$ cat config.mk
export PLATFORM = ihp-sg13g2
export DESIGN_NAME = ddr_write_arbiter
export DESIGN_NICKNAME = d
export VERILOG_FILES = /design/src/rtl/ddr_write_arbiter_pkg.sv /design/src/rtl/ddr_write_arbiter.sv
export SDC_FILE = /design/constraint.sdc
export NUM_CORES = 1
export LEC_CHECK = 0
export BUFFER_PORTS_ARGS = -buffer_cell sg13g2_buf_1
export CAP_MARGIN = 20
export CELL_PAD_IN_SITES_DETAIL_PLACEMENT = 0
export CELL_PAD_IN_SITES_GLOBAL_PLACEMENT = 1
export CORE_MARGIN = 20
export CORE_UTILIZATION = 20
export DETAILED_ROUTE_END_ITERATION = 8
export PLACE_DENSITY = 0.82
export SLEW_MARGIN = 20
export SYNTH_ARGS = -nofsm -noshare
export SYNTH_HDL_FRONTEND = slang
export SYNTH_SLANG_ARGS = --single-unit
$ cat constraint.sdc
create_clock -name clk -period 1.6 [get_ports clk]
set_input_delay 0.32 -clock clk [delete_from_list [all_inputs] [get_ports clk]]
set_output_delay 0.32 -clock clk [all_outputs]
set_load 0.02 [all_outputs]
$ cat src/rtl/ddr_write_arbiter_pkg.sv
// Shared definitions for the DDR write arbiter: FSM state encoding and burst length default.
package ddr_write_arbiter_pkg;

    typedef enum logic [1:0] {
        ST_IDLE = 2'd0,
        ST_OWN0 = 2'd1,
        ST_OWN1 = 2'd2
    } arb_state_e;

    localparam int DATA_BEATS_DEFAULT = 2;

endpackage

$ cat src/rtl/ddr_write_arbiter.sv
// Two-master arbiter in front of the DDR address/write-data FIFOs. The owner holds the FIFOs for
// one burst (one af beat plus DATA_BEATS wdf beats); the other master sees both FIFOs full.
module ddr_write_arbiter
    import ddr_write_arbiter_pkg::*;
#(
    parameter int DATA_BEATS = DATA_BEATS_DEFAULT
) (
    input  logic         clk,
    input  logic         rst,
    input  logic         m0_req,
    output logic         m0_gnt,
    input  logic [30:0]  m0_af_addr_din,
    input  logic         m0_af_wr_en,
    input  logic [127:0] m0_wdf_din,
    input  logic [15:0]  m0_wdf_mask_din,
    input  logic         m0_wdf_wr_en,
    output logic         m0_af_full,
    output logic         m0_wdf_full,
    input  logic         m1_req,
    output logic         m1_gnt,
    input  logic [30:0]  m1_af_addr_din,
    input  logic         m1_af_wr_en,
    input  logic [127:0] m1_wdf_din,
    input  logic [15:0]  m1_wdf_mask_din,
    input  logic         m1_wdf_wr_en,
    output logic         m1_af_full,
    output logic         m1_wdf_full,
    input  logic         af_full,
    input  logic         wdf_full,
    output logic [30:0]  af_addr_din,
    output logic         af_wr_en,
    output logic [127:0] wdf_din,
    output logic [15:0]  wdf_mask_din,
    output logic         wdf_wr_en,
    output arb_state_e   dbg_state
);

    localparam logic [1:0] BEATS = 2'(DATA_BEATS);

    arb_state_e state_q;
    logic       m0_gnt_q, m1_gnt_q;
    logic       addr_done_q, addr_done_d;
    logic [1:0] data_cnt_q, data_cnt_d;
    logic       last_served_q;

    logic own0, own1, owned;
    logic own_req, own_af_full, own_wdf_full;
    logic burst_done, abort_idle;

    // Ownership is masked during reset so strobes drop in the reset cycle itself.
    assign own0  = (state_q == ST_OWN0) && !rst;
    assign own1  = (state_q == ST_OWN1) && !rst;
    assign owned = own0 || own1;

    always_comb begin
        own_req      = own0 ? m0_req : m1_req;
        own_af_full  = af_full | addr_done_q;
        own_wdf_full = wdf_full | (data_cnt_q == BEATS);
        m0_af_full   = own0 ? own_af_full  : 1'b1;
        m0_wdf_full  = own0 ? own_wdf_full : 1'b1;
        m1_af_full   = own1 ? own_af_full  : 1'b1;
        m1_wdf_full  = own1 ? own_wdf_full : 1'b1;
        af_addr_din  = '0;
        af_wr_en     = 1'b0;
        wdf_din      = '0;
        wdf_mask_din = '0;
        wdf_wr_en    = 1'b0;
        if (owned) begin
            af_addr_din  = own0 ? m0_af_addr_din  : m1_af_addr_din;
            af_wr_en     = (own0 ? m0_af_wr_en    : m1_af_wr_en) & !own_af_full;
            wdf_din      = own0 ? m0_wdf_din      : m1_wdf_din;
            wdf_mask_din = own0 ? m0_wdf_mask_din : m1_wdf_mask_din;
            wdf_wr_en    = (own0 ? m0_wdf_wr_en   : m1_wdf_wr_en) & !own_wdf_full;
        end
        // Gated strobes cannot push the counter past BEATS, so a plain add saturates.
        addr_done_d = addr_done_q | af_wr_en;
        data_cnt_d  = data_cnt_q + {1'b0, wdf_wr_en};
        burst_done  = addr_done_d && (data_cnt_d == BEATS);
        abort_idle  = !own_req && !addr_done_d && (data_cnt_d == 2'd0);
    end

    always_ff @(posedge clk) begin
        if (rst) begin
            state_q       <= ST_IDLE;
            m0_gnt_q      <= 1'b0;
            m1_gnt_q      <= 1'b0;
            addr_done_q   <= 1'b0;
            data_cnt_q    <= 2'd0;
            last_served_q <= 1'b1;
        end else begin
            case (state_q)
                ST_IDLE: begin
                    if (m0_req && (!m1_req || last_served_q)) begin
                        state_q  <= ST_OWN0;
                        m0_gnt_q <= 1'b1;
                    end else if (m1_req) begin
                        state_q  <= ST_OWN1;
                        m1_gnt_q <= 1'b1;
                    end
                end
                ST_OWN0, ST_OWN1: begin
                    if (burst_done || abort_idle) begin
                        state_q     <= ST_IDLE;
                        m0_gnt_q    <= 1'b0;
                        m1_gnt_q    <= 1'b0;
                        addr_done_q <= 1'b0;
                        data_cnt_q  <= 2'd0;
                        if (burst_done)
                            last_served_q <= (state_q == ST_OWN1);
                    end else begin
                        addr_done_q <= addr_done_d;
                        data_cnt_q  <= data_cnt_d;
                    end
                end
                default: begin
                    state_q  <= ST_IDLE;
                    m0_gnt_q <= 1'b0;
                    m1_gnt_q <= 1'b0;
                end
            endcase
        end
    end

    assign m0_gnt    = m0_gnt_q;
    assign m1_gnt    = m1_gnt_q;
    assign dbg_state = state_q;

endmodule

==> impl_metrics.yaml <==
final_layout:
  final_core_util_pct: 38.40
  area_growth_pct: 87.61
  mostFrequentLayoutCells: "buf_1 (503), nand2_1 (360), a21oi_1 (182)"
  n_fill_cell: 2067
  regArea_sq_um: 395.5
  fin_cells: 1312
  final_common_cell: "buf_1"
  nets: 1674
  diodes: 0
  multiInputGateArea_sq_um: 4939
  drive_gt1_share_pct: 14.94
global_routing:
  grt_max_degree: 9
  track_usage_pct: 9.695
  antenna_found_initial: 0
  grt_pass1_wl_um: 49540
  grt_overflow: 0
  grt_pass1_vias: 6370
sta:
  fin_worst_skew_ps: 0.2410
  slew_violations: 0
  worst_slew_pin_slew_ps: 264.2
  grt_setup_unrepaired: "true"
  finalSetupViolCount: 0
  setup_tns_ps: 0
  period_share_pct: 97.15
  setup_ws_ps: 45.66
  max_freq_ghz: 0.6434
  slew_headroom_pct: 89.46
  final.min_clock_period_ps: 1554
  hold_viol_final: 0
  fanout_violations: 0
outcome:
  status: "finished, final reports clean"
clock_network:
  cts.path.max_buffers: 2
  numCtsBuffers: 3
  ctsRootBufferMaster: "buf_8"
  insertion_delay_ps: 120
  clock_sinks: 8
  htree_levels: 1
  cts_tree: "built"
  path_clk_slew_ps: 20
die:
  core_area_sq_um: 29470
  die-width_um: 213.7
  fp.dieArea_sq_um: 45660
  taps: 0
  die_y_um: 213.7
  num_rows: 45
  start_util_pct: 20.47
  ios: 545
worst_setup_path:
  ff2ff_setup_slack_ps: 150
  worst-endpoint-required_ps: 1280
  critPathCaptureType: "output pin"
  critPathMaxFanout: 8
  r2r_cells: 10
  timing_worst_setup_path_type: "in2out"
  timing.rr.start: "dbg_state[1]"
  start_kind: "primary input"
  r2r_end: "m1_gnt"
  startpoint: "rst"
  cp.arrival_ps: 1230
synth:
  synth_largest_area_cell: "nand2_1"
  synth_top_area_share_pct: 43.43
  synthDistinctLibCells: 31
  yosysWarnings: 1
  ys_ff_latch: 8
  synth_ff_type: "dfrbpq_1"
  synth.area.top_cells: "nand2_1 (43%), a21oi_1 (28%), dfrbpq_1 (6.5%), buf_1 (4.9%), buf_2 (2.7%)"
  syn_area_per_cell_sq_um: 8.743
  synth_area_sq_um: 6033
  yosysSeqAreaShare_pct: 6.496
  netlist_instances: 690
worst_hold_path:
  hold_class: "reg2reg"
  holdPathStages: 2
  worstHoldStart: "m0_gnt"
  hold_end: "m0_gnt"
detailed_routing:
  post_drt_via_cell_ratio: 5.073
  drt_first_pass_iters: 4
  totalWireLength_um: 35990
  num_vias: 6656
  postRouteAntennaNets: 0
  wire_per_inst_um: 27.43
  remaining_drc_errors: 0
  drtIter0Drc: 312
place:
  dp_cells: 1303
  place_congestion: 0.6076
  place_ws_ps: -185.9
  dpl.hpwl_um: 32580
  port_buffers: 544
pwr:
  ir_drop_uv: 2421
  power_density_nw_per_um2: 176.4
  cellLeakagePower_nw: 1180
  power_w: 0.001997
job:
  maxCapViolCount: 0
critical path: stages:
cell and delay (ps):
buf_1 70, nor2_2 40, buf_1 80, nand2_1 70, buf_4 130, buf_8 90
buf_1 110, nand2_1 80, a21oi_1 100, buf_1 150
layer usage:
layer   vias to the layer above  global-route usage, %  wire length (um)
Metal1                     3483                      -                 -
Metal2                     3035                  24.87             19250
Metal3                      138                  14.85             15660
Metal4                        0                 0.2056              1078
Metal5                        -                      0                 0
logic make-up (layout without fill, tap and decap cells):
logic type,Yosys count,count (layout),share of synthesized area [%]
and+or+nand+nor,406,406,51.46
AOI/OAI and AO/OA,195,195,29.41
buffers and inverters,78,693,11.97
DFF,8,8,6.496
other,1,8,0.1203
xor gates and xnor gates,1,1,0.2406
muxes,1,1,0.3008
registers in the layout, summed over array words and instances, names as in the netlist:
name           cells
addr_done_q        1
data_cnt_q         2
m0_gnt             1
dbg_state          2
m1_gnt             1
last_served_q      1
repair_timing:
action | in CTS | in global routing
hold buffers | 0 | 0
setup endpoints to repair | 143 | 164
setup buffers | 1 | 5
pin swaps | 0 | 2
resized for setup | 31 | 89
metrics by stage:
stage	hold slack, ps	cell area [sq um]
floorplan	356.5	6084
global placement	336.4	10900
detailed placement	323.1	10910
CTS	329.5	11060
global route	343.7	11320
finish	333.1	11320
report_power, final:
part,internal [W],switching [W]
clock network,0.000138,0.0000541
registers,0.000311,0.0000216
logic,0.000640,0.000831
area by class of cell:
type	instances	area share [%]
timing repair buffer	680	51.25
multi-input combinational	603	43.64
sequential	8	3.495
tie	8	0.5130
inverter	10	0.4809
clock buffer	3	0.6252
synthesized netlist by cell type (2+ instances only):
cell type / instances
o21ai_1: 8
dfrbpq_1: 8
buf_8: 5
nand3_1: 8
buf_1: 41
nor3_1: 3
nor3_2: 2
nor2_1: 7
inv_1: 10
buf_2: 18
nand3b_1: 4
nor2b_2: 3
or2_1: 3
nand4_1: 2
buf_4: 3
nor4_2: 2
or3_1: 2
nand2_1: 361
nor4_1: 4
a21oi_1: 185
worst max path at each step:
stage                     depth (start not counted)         endpoint  slack (ps)
after floorplan                                   9  af_addr_din[13]         140
after global placement                           10     wdf_din[120]           4
after detailed placement                         11  af_addr_din[10]        -190
after CTS                                         9       wdf_din[5]          10
after global routing                             10      wdf_din[96]         -30
final                                            10      wdf_din[49]          50
Power figures use the tool's default switching activity.
